$ cat src/rtl/detector_frame_scheduler_pkg.sv
// -----------------------------------------------------------------------------
// detector_frame_scheduler_pkg
// Shared definitions for the detector frame scheduler:
//   - sched_state_t : scheduler FSM state encoding
//   - DEF_*         : default sizing constants used by the interface and top
// -----------------------------------------------------------------------------
package detector_frame_scheduler_pkg;

    localparam int DEF_N         = 4;
    localparam int DEF_FRAME_LEN = 8;
    localparam int DEF_COUNT_W   = 4;
    localparam int DEF_IDX_W     = 2;

    typedef enum logic [2:0] {
        IDLE,
        ARB,
        CLEAR,
        RUN,
        DRAIN,
        REPORT
    } sched_state_t;

endpackage

$ cat src/rtl/detector_frame_scheduler_if.sv
// -----------------------------------------------------------------------------
// detector_frame_scheduler_if
// Bundles the channel-side, detector-side and result signals of the scheduler.
//   enable       : allow new grants
//   ch_req       : per-channel request (level)
//   ch_bit       : per-channel serial data
//   grant        : one-hot grant, held for the whole frame
//   det_x        : serial bit to the shared detector
//   det_start    : detector start
//   det_reset    : detector reset
//   det_z        : detector Moore output
//   busy         : scheduler not idle
//   result_valid : one-cycle result strobe
//   result_ch    : channel of the reported frame
//   result_count : saturated detection count of the reported frame
// Modports: master = scheduler side, slave = channel/detector environment.
// -----------------------------------------------------------------------------
interface detector_frame_scheduler_if
    import detector_frame_scheduler_pkg::*;
#(
    parameter int N       = DEF_N,
    parameter int COUNT_W = DEF_COUNT_W,
    parameter int IDX_W   = DEF_IDX_W
);
    logic               enable;
    logic [N-1:0]       ch_req;
    logic [N-1:0]       ch_bit;
    logic [N-1:0]       grant;
    logic               det_x;
    logic               det_start;
    logic               det_reset;
    logic               det_z;
    logic               busy;
    logic               result_valid;
    logic [IDX_W-1:0]   result_ch;
    logic [COUNT_W-1:0] result_count;

    modport master (
        input  enable, ch_req, ch_bit, det_z,
        output grant, det_x, det_start, det_reset, busy,
               result_valid, result_ch, result_count
    );

    modport slave (
        output enable, ch_req, ch_bit, det_z,
        input  grant, det_x, det_start, det_reset, busy,
               result_valid, result_ch, result_count
    );

endinterface

$ cat src/rtl/detector_frame_scheduler_rr_arbiter.sv
// -----------------------------------------------------------------------------
// detector_frame_scheduler_rr_arbiter
// Combinational round-robin pick: first requester at or after ptr, wrapping.
//   req : per-channel requests
//   ptr : highest-priority channel index
//   gnt : one-hot winner (zero when no request)
//   idx : winner index (zero when no request)
//   any : at least one request present
// -----------------------------------------------------------------------------
module detector_frame_scheduler_rr_arbiter
    import detector_frame_scheduler_pkg::*;
#(
    parameter int N     = DEF_N,
    parameter int IDX_W = DEF_IDX_W
) (
    input  logic [N-1:0]     req,
    input  logic [IDX_W-1:0] ptr,
    output logic [N-1:0]     gnt,
    output logic [IDX_W-1:0] idx,
    output logic             any
);

    localparam logic [IDX_W:0] N_EXT = (IDX_W+1)'(N);

    // One extra bit holds ptr+i before wrapping; ptr+i never exceeds 2N-2.
    logic [IDX_W:0]   sum;
    logic [IDX_W-1:0] pos;

    always_comb begin
        gnt = '0;
        idx = '0;
        any = 1'b0;
        sum = '0;
        pos = '0;
        for (int i = 0; i < N; i++) begin
            sum = {1'b0, ptr} + (IDX_W+1)'(i);
            if (sum >= N_EXT) begin
                sum = sum - N_EXT;
            end
            pos = sum[IDX_W-1:0];
            if (!any && req[pos]) begin
                any      = 1'b1;
                idx      = pos;
                gnt[pos] = 1'b1;
            end
        end
    end

endmodule

$ cat src/rtl/detector_frame_scheduler.sv
// -----------------------------------------------------------------------------
// detector_frame_scheduler
// Shares one 1101 Moore detector among N serial channels. Grants requesters
// round-robin, clears the detector, streams FRAME_LEN bits of the granted
// channel, counts z-high cycles (saturating) and reports the count.
//   clock : system clock
//   reset : synchronous active-high reset
//   bus   : detector_frame_scheduler_if master modport (requests, data,
//           detector drive/return, busy and result outputs)
// -----------------------------------------------------------------------------
module detector_frame_scheduler
    import detector_frame_scheduler_pkg::*;
#(
    parameter int N         = DEF_N,
    parameter int FRAME_LEN = DEF_FRAME_LEN,
    parameter int COUNT_W   = DEF_COUNT_W,
    parameter int IDX_W     = DEF_IDX_W
) (
    input  logic                         clock,
    input  logic                         reset,
    detector_frame_scheduler_if.master   bus
);

    localparam int                 BIT_W    = $clog2(FRAME_LEN);
    localparam logic [BIT_W-1:0]   LAST_BIT = BIT_W'(FRAME_LEN - 1);
    localparam logic [IDX_W-1:0]   LAST_CH  = IDX_W'(N - 1);

    sched_state_t       state, state_next;
    logic [IDX_W-1:0]   rr_ptr;
    logic [IDX_W-1:0]   sel;
    logic [N-1:0]       grant_q;
    logic [BIT_W-1:0]   bit_cnt;
    logic [COUNT_W-1:0] hit_cnt;
    logic [COUNT_W-1:0] hit_next;
    logic [IDX_W-1:0]   res_ch;
    logic [COUNT_W-1:0] res_count;
    logic               want_frame;

    logic [N-1:0]       arb_gnt;
    logic [IDX_W-1:0]   arb_idx;
    logic               arb_any;

    detector_frame_scheduler_rr_arbiter #(
        .N     (N),
        .IDX_W (IDX_W)
    ) u_arb (
        .req (bus.ch_req),
        .ptr (rr_ptr),
        .gnt (arb_gnt),
        .idx (arb_idx),
        .any (arb_any)
    );

    assign want_frame = bus.enable && (|bus.ch_req);

    // Saturating hit increment; also used in DRAIN so the final z sample
    // lands in the reported count on the same edge.
    assign hit_next = (bus.det_z && (hit_cnt != '1)) ? hit_cnt + COUNT_W'(1) : hit_cnt;

    always_ff @(posedge clock) begin
        if (reset) begin
            state <= IDLE;
        end else begin
            state <= state_next;
        end
    end

    always_comb begin
        state_next = state;
        case (state)
            IDLE:    if (want_frame) state_next = ARB;
            ARB:     state_next = arb_any ? CLEAR : IDLE;
            CLEAR:   state_next = RUN;
            RUN:     if (bit_cnt == LAST_BIT) state_next = DRAIN;
            DRAIN:   state_next = REPORT;
            REPORT:  state_next = want_frame ? ARB : IDLE;
            default: state_next = IDLE;
        endcase
    end

    // Outputs decoded from the current state; reset overrides so the
    // detector is held cleared and nothing is reported while it is high.
    always_comb begin
        bus.det_reset    = reset || (state == CLEAR);
        bus.det_start    = !reset && ((state == RUN) || (state == DRAIN));
        bus.det_x        = !reset && (state == RUN) && bus.ch_bit[sel];
        bus.busy         = !reset && (state != IDLE);
        bus.result_valid = !reset && (state == REPORT);
        bus.grant        = grant_q;
        bus.result_ch    = res_ch;
        bus.result_count = res_count;
    end

    always_ff @(posedge clock) begin
        if (reset) begin
            rr_ptr    <= '0;
            sel       <= '0;
            grant_q   <= '0;
            bit_cnt   <= '0;
            hit_cnt   <= '0;
            res_ch    <= '0;
            res_count <= '0;
        end else begin
            case (state)
                ARB: begin
                    if (arb_any) begin
                        sel     <= arb_idx;
                        grant_q <= arb_gnt;
                    end
                end
                CLEAR: begin
                    bit_cnt <= '0;
                    hit_cnt <= '0;
                end
                RUN: begin
                    bit_cnt <= bit_cnt + BIT_W'(1);
                    hit_cnt <= hit_next;
                end
                DRAIN: begin
                    hit_cnt   <= hit_next;
                    res_ch    <= sel;
                    res_count <= hit_next;
                end
                REPORT: begin
                    rr_ptr  <= (sel == LAST_CH) ? '0 : sel + IDX_W'(1);
                    grant_q <= '0;
                end
                default: ;
            endcase
        end
    end

endmodule

$ cat src/flat_wrapper.sv
// flat-port wrapper written by rule: the top's interface ports become plain ports
module detector_frame_scheduler_flat import detector_frame_scheduler_pkg::*;
#(
    parameter int N         = DEF_N,
    parameter int FRAME_LEN = DEF_FRAME_LEN,
    parameter int COUNT_W   = DEF_COUNT_W,
    parameter int IDX_W     = DEF_IDX_W
)
  (clock, reset, bus_enable, bus_ch_req, bus_ch_bit, bus_det_z, bus_grant, bus_det_x, bus_det_start, bus_det_reset, bus_busy, bus_result_valid, bus_result_ch, bus_result_count);
  detector_frame_scheduler_if #(.N(N), .COUNT_W(COUNT_W), .IDX_W(IDX_W)) bus_i ();
  input  logic clock;
  input  logic reset;
  input wire logic [$bits(bus_i.enable)-1:0] bus_enable;
  input wire logic [$bits(bus_i.ch_req)-1:0] bus_ch_req;
  input wire logic [$bits(bus_i.ch_bit)-1:0] bus_ch_bit;
  input wire logic [$bits(bus_i.det_z)-1:0] bus_det_z;
  output wire logic [$bits(bus_i.grant)-1:0] bus_grant;
  output wire logic [$bits(bus_i.det_x)-1:0] bus_det_x;
  output wire logic [$bits(bus_i.det_start)-1:0] bus_det_start;
  output wire logic [$bits(bus_i.det_reset)-1:0] bus_det_reset;
  output wire logic [$bits(bus_i.busy)-1:0] bus_busy;
  output wire logic [$bits(bus_i.result_valid)-1:0] bus_result_valid;
  output wire logic [$bits(bus_i.result_ch)-1:0] bus_result_ch;
  output wire logic [$bits(bus_i.result_count)-1:0] bus_result_count;
  assign bus_i.enable = bus_enable;
  assign bus_i.ch_req = bus_ch_req;
  assign bus_i.ch_bit = bus_ch_bit;
  assign bus_i.det_z = bus_det_z;
  assign bus_grant = bus_i.grant;
  assign bus_det_x = bus_i.det_x;
  assign bus_det_start = bus_i.det_start;
  assign bus_det_reset = bus_i.det_reset;
  assign bus_busy = bus_i.busy;
  assign bus_result_valid = bus_i.result_valid;
  assign bus_result_ch = bus_i.result_ch;
  assign bus_result_count = bus_i.result_count;
  detector_frame_scheduler #(.N(N), .FRAME_LEN(FRAME_LEN), .COUNT_W(COUNT_W), .IDX_W(IDX_W)) u_core (.clock(clock), .reset(reset), .bus(bus_i));
endmodule
$ cat config.mk
export PLATFORM = ihp-sg13g2
export DESIGN_NAME = detector_frame_scheduler_flat
export DESIGN_NICKNAME = d
export VERILOG_FILES = /design/src/rtl/detector_frame_scheduler_pkg.sv /design/src/rtl/detector_frame_scheduler_if.sv /design/src/rtl/detector_frame_scheduler_rr_arbiter.sv /design/src/rtl/detector_frame_scheduler.sv /design/src/flat_wrapper.sv
export SDC_FILE = /design/constraint.sdc
export NUM_CORES = 1
export LEC_CHECK = 0
export BUFFER_PORTS_ARGS = -buffer_cell sg13g2_buf_2
export CAP_MARGIN = 15
export CORE_UTILIZATION = 61
export CTS_CLUSTER_SIZE = 6
export DETAILED_ROUTE_END_ITERATION = 6
export PLACE_DENSITY = 0.94
export SYNTH_ARGS = -nofsm -noshare
export SYNTH_HDL_FRONTEND = slang
export SYNTH_SLANG_ARGS = --single-unit
$ cat constraint.sdc
create_clock -name clock -period 3.2 [get_ports clock]
set_clock_uncertainty 0.2 [all_clocks]
set_input_delay 0 -clock clock [delete_from_list [all_inputs] [get_ports clock]]
set_output_delay 0 -clock clock [all_outputs]
set_load 0.01 [all_outputs]
==> results of run 1 <==
-- repair_timing --
action / 4_1_cts / 5_1_grt
endpoints found under the hold margin: 22 / 0
hold buffers: 10 / 0
gates resized for setup: 0 / 0
-- synthesized netlist by cell type, drive strengths merged --
master,instances,area (µm²)
xor2,1,14.5
dfrbpq,24,1180
xnor2,1,14.5
and2,6,54.4
nand2b,2,23.6
nor4,1,21.8
o21ai,21,191
and3,3,38.1
nand3,4,36.3
buf,9,152
mux2,1,18.1
nand2,23,171
nor3,4,43.5
a221oi,5,72.6
a21o,5,65.3
tiehi,1,7.26
or3,1,14.5
nor2b,10,98.0
dlygate4sd1,1,14.5
a22oi,3,32.5
nor2,27,200
mux4,1,38.1
and4,1,14.5
or2,2,18.1
nand4,1,10.9
a21oi,28,270
inv,5,27.2
-- critical path: cells and delay by family --
kind,cells,cell delay (ps)
AO/OA/AOI/OAI,1,70
buffers and inverters,5,1390
AND/OR/NAND/NOR,3,450
-- per-stage QoR --
step	worst slack (ps)	utilization
final	1160	0.776
after global routing	1090	0.776
after CTS	1200	0.776
after detailed placement	1870	0.728
after global placement	1940	0.728
after floorplan	2160	-
-- per-layer routing --
metal   vias to the layer above  part of all wire  routed length (µm)
Metal4                        0             0.057                 303
Metal3                       51              0.44                2340
Metal5                        -                 0                   0
Metal1                      793                 -                   -
Metal2                      651              0.51                2710
-- path summary, 6_finish.rpt --
path / endpoint / cells past startpoint / slack (ps)
max: u_core.bus.grant[1] / 9 / 1160
min: u_core.bus.result_count[2] / 2 / 100
max reg2reg: u_core.bus.grant[1] / 6 / 1270
min reg2reg: u_core.bus.result_count[2] / 2 / 100
-- state kept, by name, indices dropped and copies added (netlist names) --
register,count
u_core.rr_ptr,2
u_core.bit_cnt,3
u_core.hit_cnt,4
u_core.bus.grant,4
u_core.bus.result_count,4
u_core.sel,2
u_core.bus.result_ch,2
u_core.state,3
-- logic make-up after synthesis --
group / share of synthesized area
compound gates: 0.222
xor+xnor: 0.0102
buf+inv: 0.0684
flops: 0.414
mux: 0.0198
other cells: 0.00256
simple gates: 0.262
-- layout make-up --
cell class	count	area share
Multi-Input combinational cell	151	0.433
Sequential cell	24	0.348
Timing Repair Buffer	49	0.146
Tie cell	24	0.0516
Clock buffer	5	0.0134
Inverter	5	0.00806
-- power by group through the flow --
stage / logic (mW) / clock network (mW) / registers [mW]
finish: 0.0865 / 0.0911 / 0.426
global route: 0.0955 / 0.107 / 0.426
CTS: 0.0849 / 0.0952 / 0.426
detailed placement: 0.0771 / 0 / 0.434
global placement: 0.0755 / 0 / 0.434
floorplan: 0.0632 / 0 / 0.431
==> reports/results.env, run 1 <==
STATUS='complete, no violations'
GRT_START_MAX_NET_PINS=9
TIMING_WORST_SLEW_PIN_VALUE_PS=257
POWER_DENSITY_nW_PER_UM2=179
REPORT.FINAL.SLEW_VIOL_COUNT=0
DETAIL_ROUTE.WIRELENGTH_UM=5350
SYNTH-SEQ-AREA-SHARE=0.414
CTS.SINKS=24
CRITICALPATHCATEGORY='in2reg'
FINALSETUPVIOLCOUNT=0
INITIAL_ANTENNA_VIOLATION_COUNT=0
R2R-START='u_core.state[1]'
FINAL_ANTENNA_NET_COUNT=0
CELL_INT_POWER_mW=0.488
FINAL_HOLD_VIOL_COUNT=0
P_SWITCHING_mW=0.116
ANTENNA-DIODE-COUNT=0
POST-ROUTE-DRC-COUNT=0
P_LEAK_nW=75.2
DETAIL_ROUTE.ITER0.VIOLATIONS=138
IR_WORST_VDD_V=0.00300
FP.DIEAREA_UM2=10700
OVERALL_POWER_mW=0.604
FIRST_GLOBAL_VIAS=1544
HOLD_CLASS='reg2reg'
COMB_POWER_SHARE=0.143
YOSYS_WARNINGS=1
SYNTHESIS.AREA_UM2=2840
RSZ0062_AT_GRT='false'
FIRSTDRTPASSITERS=4
FINAL-SEQ-AREA_UM2=1180
TOP_USAGE_LAYER='Metal2'
POST_ROUTE_CELLS_DRIVE_ABOVE_1_SHARE=0.167
MIN_FROM='u_core.bus.result_count[2]'
PLACED_AREA_UM2=3170
CORE_UM2=4350
TIMING.CRITICAL_PATH.SLOWEST_CELL_DELAY_PS=410
PORT_BUFFERS=26
ROUTED_WIRE_LENGTH_PER_INSTANCE_UM=20.8
LAYOUT_COMMONEST_CELL='sg13g2_buf_2'
CRITICAL-PATH-TOP-CELL-BY-COUNT='sg13g2_dlygate4sd3_1'
POST-ROUTE-PERIOD-UTIL=0.636
BUFFER_DEPTH_OF_THE_LONGEST_CLOCK_PATH=2
SHARE_SEQ_OF_TOTAL_POWER=0.706
DPL.CELL_COUNT=243
HTREEDEPTH=2
SYN-MEAN-INSTANCE-AREA_UM2=14.9
N_FILL_CELL=210
GRTUSAGETOTAL=0.0765
CTS_BUFFERS=5
SYNTH.FF_LATCH_COUNT=24
DESIGN.FINAL.NETS=272
GP_CONGESTION=0.547
FINAL.MIN_CLOCK_PERIOD_PS=2040
GRT_OVERFLOW=0
CRITICAL_PATH_PEAK_FANOUT=8
SYNTH_CELLS=191
POST-CTS-SETUP-BUFFER-COUNT=0
ROWS=17
CRITICAL-PATH-SLOWEST-CELL='sg13g2_dlygate4sd3_1'
TAP_CELLS=0
NUMBER_OF_UNIQUE_STANDARD_CELL_TYPES_USED_BY_SYNTHESIS=36
FINAL_CELL_MIX='31 x sg13g2_buf_2, 26 x sg13g2_nor2_1, 25 x sg13g2_a21oi_1, 24 x sg13g2_dfrbpq_1, 24 x sg13g2_tiehi'
START_KIND='input port'
POWER.SWITCHING_FRACTION=0.192
DIE-WIDTH_UM=103
CTS_ROOT_BUFFER='sg13g2_buf_2'
SYN2LAYOUT_AREA_GROWTH_PCT=19.0
BOUNDARYPINS=27
WORSTSKEWPAIRLATENCY_PS=200
MAXCAPVIOLATIONS=0
GLOBAL_ROUTE_TRACK_USAGE_ON_METAL2=0.194
DIEHEIGHT_UM=103
GRT_FIRST_PASS_WIRELENGTH_UM=8920
LAYOUT.CELLS.NON_FILLER=258
SETUP.WORST_PATH.START='bus_ch_req[2]'
SETUP.WORST_PATH.END_CLASS='register'
HPWLAFTERDP_UM=4110
TOTALNEGATIVESETUPSLACK_PS=0
EFFECTIVE_UTILIZATION_AT_FLOORPLAN=0.652
MULTIINPUTGATEAREA_UM2=1460
CLK_PIN_SLEW_PS=70
CTS_TREE='built'
CP_DATA_REQUIRED_TIME_PS=3080
ROUTED-VIA-COUNT=1495
POSTLAYOUTCELLAREA_UM2=3380
PINS_OVER_THEIR_FANOUT_LIMIT=0
WORST_SLEW_SLACK_AS_A_FRACTION_OF_ITS_LIMIT=0.897
MAXCLOCKFREQUENCY_MHz=491
GRT_UTIL_METAL3=0.117
GRT.METAL4_USAGE=0.00643
CLKPWRFRAC=0.151
CRIT_CHAIN='dlygate4sd3_1 > buf_2 > buf_1 > nor4_2 > nor3_2 > nand4_1 > dlygate4sd3_1 > a21oi_1 > dlygate4sd3_1'
ROUTE.DETAILED.VIAS_PER_INST=5.79
WORST_HOLD_SLACK_PS=102
CP_DATA_ARRIVAL_TIME_PS=1920
Power figures use the tool's default switching activity.
==> inputs of run 2 (changes only) <==
--- a/config.mk
+++ b/config.mk
@@ -7,10 +7,10 @@
 export LEC_CHECK = 0
 export BUFFER_PORTS_ARGS = -buffer_cell sg13g2_buf_2
 export CAP_MARGIN = 15
-export CORE_UTILIZATION = 61
+export CORE_UTILIZATION = 57
 export CTS_CLUSTER_SIZE = 6
 export DETAILED_ROUTE_END_ITERATION = 6
-export PLACE_DENSITY = 0.94
+export PLACE_DENSITY = 0.89
 export SYNTH_ARGS = -nofsm -noshare
 export SYNTH_HDL_FRONTEND = slang
 export SYNTH_SLANG_ARGS = --single-unit
==> constraint.sdc (replaced) <==
create_clock -name clock -period 2 [get_ports clock]
set_clock_uncertainty 0.2 [all_clocks]
set_input_delay 0 -clock clock [delete_from_list [all_inputs] [get_ports clock]]
set_output_delay 0 -clock clock [all_outputs]
set_load 0.01 [all_outputs]
==> run 2 against run 1 <==
  * Power rose by 68%
  * Design area rose by 0.54%
  * First-iteration DRC count fell by 43%
  * Die area rose by 4.6%
  * Critical endpoint is now u_core.sel[1]
  * Largest power group unchanged
==> reports/results.env, run 2 (synthesis gave the netlist of run 1 again) <==
POST_ROUTE_CELLS_DRIVE_ABOVE_1_SHARE=0.167  # unchanged
FINAL_ANTENNA_NET_COUNT=0  # unchanged
CRITICALPATHCATEGORY='in2reg'
ROUTE.DETAILED.VIAS_PER_INST=5.78  # -0.20%
CP_DATA_ARRIVAL_TIME_PS=1500  # -420 ps
FINAL_HOLD_VIOL_COUNT=0  # unchanged
FINAL_CELL_MIX='26 x sg13g2_nor2_1, 26 x sg13g2_buf_2, 25 x sg13g2_a21oi_1, 24 x sg13g2_dfrbpq_1, 24 x sg13g2_tiehi'
DIEHEIGHT_UM=106  # +2.3%
MAXCAPVIOLATIONS=0  # unchanged
FP.DIEAREA_UM2=11100  # +4.6%
RSZ0062_AT_GRT='false'
DESIGN.FINAL.NETS=272  # unchanged
P_LEAK_nW=99.0  # +32%
REPORT.FINAL.SLEW_VIOL_COUNT=0  # unchanged
FINALWORSTSETUPSLACK_PS=369  # -796 ps
GRT_START_MAX_NET_PINS=9  # unchanged
MAXCLOCKFREQUENCY_MHz=613
DPL_WORST_SLACK_PS=728  # -1140 ps
CP_DATA_REQUIRED_TIME_PS=1870  # -1210 ps
DETAIL_ROUTE.WIRELENGTH_UM=5080  # -5.2%
WORST_SLEW_SLACK_AS_A_FRACTION_OF_ITS_LIMIT=0.894  # -0.00366
WORSTSKEWPAIRLATENCY_PS=190  # about the same
FINAL.MIN_CLOCK_PERIOD_PS=1630
CLK_PIN_SLEW_PS=40  # -30 ps
R2R_CELLS=7  # +1
CP_TOP_FAMILY='buffers and inverters'
CRIT_CHAIN='dlygate4sd3_1 > buf_2 > buf_1 > nor2b_1 > a221oi_1 > nor3_1 > a221oi_1 > dlygate4sd3_1 > a21oi_1'
GRT_FIRST_PASS_WIRELENGTH_UM=8440  # -5.4%
ROWS=18  # +1
DETAIL_ROUTE.ITER0.VIOLATIONS=79  # -43%
FIRST_GLOBAL_VIAS=1461  # -5.4%
PATH_BUF_INV=4  # -1
POST-ROUTE-DRC-COUNT=0  # unchanged
CTS_ROOT_BUFFER='sg13g2_buf_4'
CTS_BUFFERS=5  # unchanged
ANTENNA-DIODE-COUNT=0  # unchanged
N_FILL_CELL=254  # +21%
FINALSETUPVIOLCOUNT=0  # unchanged
CTS_REPAIR_RESIZE_COUNT=0  # unchanged
POST_CTS_HOLD_BUFFER_COUNT=9  # -1
FIRSTDRTPASSITERS=4  # unchanged
HOLD_CLASS='in2reg'
BOUNDARYPINS=27  # unchanged
IR_WORST_VDD_V=0.00308  # +2.9%
TOTALNEGATIVESETUPSLACK_PS=0  # unchanged
STATUS='complete, no violations'
HPWLAFTERDP_UM=3850  # -6.4%
BUFFER_DEPTH_OF_THE_LONGEST_CLOCK_PATH=2  # unchanged
CTS.SINKS=24  # unchanged
SYN2LAYOUT_AREA_GROWTH_PCT=19.6
CP_NUM_CELLS=9  # unchanged
PORT_BUFFERS=26  # unchanged
CORE_UM2=4770  # +9.6%
POST-CTS-SETUP-BUFFER-COUNT=0  # unchanged
PINS_OVER_THEIR_FANOUT_LIMIT=0  # unchanged
POWER_DENSITY_nW_PER_UM2=299  # +67%
INITIAL_ANTENNA_VIOLATION_COUNT=0  # unchanged
GRTUSAGETOTAL=0.0676  # -0.00893
HTREEDEPTH=2  # unchanged
START_KIND='input port'
TIMING_WORST_SLEW_PIN_VALUE_PS=267  # +9.19 ps
EFFECTIVE_UTILIZATION_AT_FLOORPLAN=0.595  # -0.0574
SETUP.WORST_PATH.END_CLASS='register'
DIE-WIDTH_UM=106  # +2.3%
FINAL-SEQ-AREA_UM2=1180  # unchanged
CTS_TREE='built'
ROUTED-VIA-COUNT=1492  # -0.20%
TAP_CELLS=0  # unchanged
MULTIINPUTGATEAREA_UM2=1460  # unchanged
GP_CONGESTION=0.506  # -7.5%
POST-ROUTE-PERIOD-UTIL=0.815
ROUTED_WIRE_LENGTH_PER_INSTANCE_UM=19.7  # -5.2%
TIMING.CRITICAL_PATH.SLOWEST_CELL_DELAY_PS=410  # about the same
GRT_OVERFLOW=0  # unchanged
CRITICAL-PATH-SLOWEST-CELL='sg13g2_dlygate4sd3_1'
HOLD_PATH_DEPTH=6  # +4
CRITICAL_PATH_PEAK_FANOUT=7  # -1
## run 2: path summary, 6_finish.rpt
path / start / endpoint / slack, ps
hold / removal: bus_ch_req[3] / u_core.sel[0] / 20
hold reg to reg: u_core.bus.result_count[0] / u_core.bus.result_count[0] / 100
setup / recovery: bus_ch_req[2] / u_core.sel[1] / 370
setup reg to reg: u_core.rr_ptr[1] / u_core.sel[1] / 400
## run 2: through the flow
| step | util | std cells | instance area (µm²) | total power [mW] | hold slack, ps |
|---|---|---|---|---|---|
| global placement | 0.666 | 244 | 3180 | 0.815 | 27.9 |
| detailed placement | 0.666 | 244 | 3180 | 0.818 | 34.9 |
| CTS | 0.712 | 258 | 3390 | 1.02 | 6.70 |
| floorplan | - | 214 | 3000 | 0.791 | -160 |
| finish | 0.712 | 258 | 3390 | 1.01 | 19.6 |
| global route | 0.712 | 258 | 3390 | 1.06 | 36.2 |
## run 2: metal layers
metal | GRT usage | routed length (µm) | up-vias
Metal5 | 0 | 0 | -
Metal4 | 0 | 188 | 0
Metal3 | 0.109 | 2340 | 39
Metal2 | 0.169 | 2550 | 659
Metal1 | - | - | 794
## run 2: final cells by class
cell class,instances,share of cell area
Tie cell,24,0.0513
Inverter,5,0.00802
Sequential cell,24,0.346
Multi-Input combinational cell,151,0.430
Clock buffer,5,0.0214
Timing Repair Buffer,49,0.143
## run 2: power breakdown
part	switching [mW]	internal, mW
Clock	0.0984	0.0921
Combinational	0.0743	0.0629
Sequential	0.0143	0.673
Total	0.187	0.828
## run 2: tightest hold or removal path, delay by kind of cell
| kind | cells | cell delay, ps |
|---|---|---|
| AO/OA/AOI/OAI | 2 | 100 |
| buffers and inverters | 1 | 60 |
| AND/OR/NAND/NOR | 2 | 90 |
| multiplexers | 1 | 90 |
==> inputs of run 3 (changes only) <==
==> constraint.sdc (replaced) <==
create_clock -name clock -period 1.6 [get_ports clock]
set_clock_uncertainty 0.2 [all_clocks]
set_input_delay 0 -clock clock [delete_from_list [all_inputs] [get_ports clock]]
set_output_delay 0 -clock clock [all_outputs]
set_load 0.01 [all_outputs]
==> run 3 against run 2 <==
  * Routed wire length shrank 2.4%
  * Design area shrank 1.2%
  * Flip-flop and latch count unchanged
  * Highest routed layer unchanged
  * Setup slack got worse by 150 ps
  * Power up 25%
  * Critical endpoint is now bus_det_x
  * Combinational power up 21%
==> reports/results.env, run 3 (synthesis gave the netlist of run 1 again) <==
CRIT_CHAIN='buf_1 > nor2b_2 > and2_1 > and3_1 > buf_2'
PINS_OVER_THEIR_FANOUT_LIMIT=0  # unchanged
ROWS=18  # unchanged
ANTENNA-DIODE-COUNT=0  # unchanged
FP.DIEAREA_UM2=11100  # unchanged
INITIAL_ANTENNA_VIOLATION_COUNT=0  # unchanged
FIRSTDRTPASSITERS=4  # unchanged
CRITICAL_PATH_PEAK_FANOUT=8  # +1
TOTALNEGATIVESETUPSLACK_PS=0  # unchanged
WORST_SLEW_SLACK_AS_A_FRACTION_OF_ITS_LIMIT=0.896  # +0.00276
R2R_CELLS=6  # -1
CORE_UM2=4770  # unchanged
CTS_BUFFERS=5  # unchanged
HPWLAFTERDP_UM=3890  # +1.0%
IR_WORST_VDD_V=0.00304  # -1.5%
GP_CONGESTION=0.498  # -1.7%
POST-ROUTE-DRC-COUNT=0  # unchanged
POWER_DENSITY_nW_PER_UM2=377  # +26%
WORSTSKEWPAIRLATENCY_PS=190  # about the same
TIMING_WORST_SLEW_PIN_VALUE_PS=260  # -6.92 ps
HOLD_PATH_DEPTH=2  # -4
EFFECTIVE_UTILIZATION_AT_FLOORPLAN=0.595  # unchanged
RSZ0062_AT_GRT='false'
DPL.CELL_COUNT=243  # -0.41%
FINAL-SEQ-AREA_UM2=1180  # unchanged
GRTUSAGETOTAL=0.0655  # -0.00209
FINALSETUPVIOLCOUNT=0  # unchanged
GRT_FIRST_PASS_WIRELENGTH_UM=8260  # -2.1%
MAXCLOCKFREQUENCY_MHz=724
CTS.SINKS=24  # unchanged
BUFFER_DEPTH_OF_THE_LONGEST_CLOCK_PATH=2  # unchanged
DIEHEIGHT_UM=106  # unchanged
SETUP.WORST_PATH.END_CLASS='primary output'
REG2REG_SLACK_PS=300  # -100 ps
DETAIL_ROUTE.ITER0.VIOLATIONS=78  # -1.3%
ROUTED_WIRE_LENGTH_PER_INSTANCE_UM=19.4  # -1.3%
CTS_TREE='built'
TAP_CELLS=0  # unchanged
FINAL_ANTENNA_NET_COUNT=0  # unchanged
FINAL_HOLD_VIOL_COUNT=0  # unchanged
GRT_OVERFLOW=0  # unchanged
HTREEDEPTH=2  # unchanged
FINAL_CELL_MIX='26 x sg13g2_nor2_1, 26 x sg13g2_buf_2, 25 x sg13g2_a21oi_1, 24 x sg13g2_dfrbpq_1, 24 x sg13g2_tiehi'
R2R-START='u_core.state[1]'
TIMING.HOLD.WORST_ENDPOINT='u_core.bus.result_count[2]'
P_LEAK_nW=102  # +3.1%
DIE-WIDTH_UM=106  # unchanged
FIRST_GLOBAL_VIAS=1441  # -1.4%
DESIGN.FINAL.NETS=269  # -1.1%
TIMING.RR.END='u_core.hit_cnt[2]'
CRITICALPATHCATEGORY='reg2out'
CLK_PIN_SLEW_PS=50  # about the same
CRITICAL-PATH-SLOWEST-CELL='sg13g2_dfrbpq_1'
GRT_START_MAX_NET_PINS=9  # unchanged
START_KIND='register'
BOUNDARYPINS=27  # unchanged
MAXCAPVIOLATIONS=0  # unchanged
STATUS='complete, no violations'
FINAL.MIN_CLOCK_PERIOD_PS=1380
CTS_ROOT_BUFFER='sg13g2_buf_4'
DETAIL_ROUTE.WIRELENGTH_UM=4950  # -2.4%
REPORT.FINAL.SLEW_VIOL_COUNT=0  # unchanged
POST-CTS-SETUP-BUFFER-COUNT=0  # unchanged
ROUTED-VIA-COUNT=1467  # -1.7%
CP_DATA_REQUIRED_TIME_PS=1400  # -470 ps
POST-ROUTE-PERIOD-UTIL=0.863
ROUTE.DETAILED.VIAS_PER_INST=5.75  # -0.52%
MULTIINPUTGATEAREA_UM2=1460  # unchanged
PORT_BUFFERS=26  # unchanged
N_FILL_CELL=249  # -2.0%
HOLD_CLASS='reg2reg'
POST_ROUTE_CELLS_DRIVE_ABOVE_1_SHARE=0.169  # +0.00196
MIN_FROM='u_core.bus.result_count[2]'
LAYOUT.CELLS.NON_FILLER=255  # -1.2%
CP_DATA_ARRIVAL_TIME_PS=1180  # -320 ps
SYN2LAYOUT_AREA_GROWTH_PCT=18.2
TIMING.CRITICAL_PATH.SLOWEST_CELL_DELAY_PS=220  # -190 ps
==> run 3: worst max-delay path: cells and delay by family (launching register included) <==
| kind | cells | cell delay, ps |
|---|---|---|
| DFF | 1 | 220 |
| buffers and inverters | 2 | 250 |
| and+or+nand+nor | 3 | 520 |
==> run 3: per-layer routing <==
layer / routed length [µm] / global-route usage / vias up
Metal1: - / - / 791
Metal3: 2200 / 0.101 / 32
Metal5: 0 / 0 / -
Metal2: 2630 / 0.170 / 644
Metal4: 128 / 0 / 0
==> run 3: per-stage QoR <==
stage	hold WS, ps	total power [mW]	cell area, µm²	worst slack (ps)	utilization
2_1_floorplan	-160	0.989	3000	558	-
3_3_place_gp	-30.7	1.02	3170	379	0.664
3_5_place_dp	-27.9	1.02	3170	352	0.664
4_1_cts	105	1.27	3350	219	0.704
5_1_grt	124	1.32	3350	123	0.704
6_report	103	1.27	3350	219	0.704
==> run 3: layout make-up <==
| cell class | instances | share of cell area |
|---|---|---|
| Multi-Input combinational cell | 151 | 0.435 |
| Sequential cell | 24 | 0.350 |
| Timing Repair Buffer | 46 | 0.133 |
| Clock buffer | 5 | 0.0216 |
| Inverter | 5 | 0.00811 |
| Tie cell | 24 | 0.0519 |
==> run 3: repair_timing <==
item,CTS,global route
resized for setup,0,0
hold buffers,7,0
hold endpoints to repair,23,0
==> run 3: worst max-delay path by stage <==
stage	from	end	slack, ps	cells after the start
after CTS	u_core.state[1]	bus_det_x	220	5
final	u_core.state[1]	bus_det_x	220	5
after global routing	u_core.state[1]	bus_det_start	120	5
after detailed placement	u_core.state[2]	u_core.hit_cnt[0]	350	6
after floorplan	u_core.rr_ptr[1]	u_core.bus.grant[0]	560	5
after global placement	u_core.state[1]	u_core.state[2]	380	5
==> run 3: report_power, final <==
part	switching (mW)	internal [mW]
sequential	0.0177	0.840
clock	0.126	0.115
combinational	0.0917	0.0748
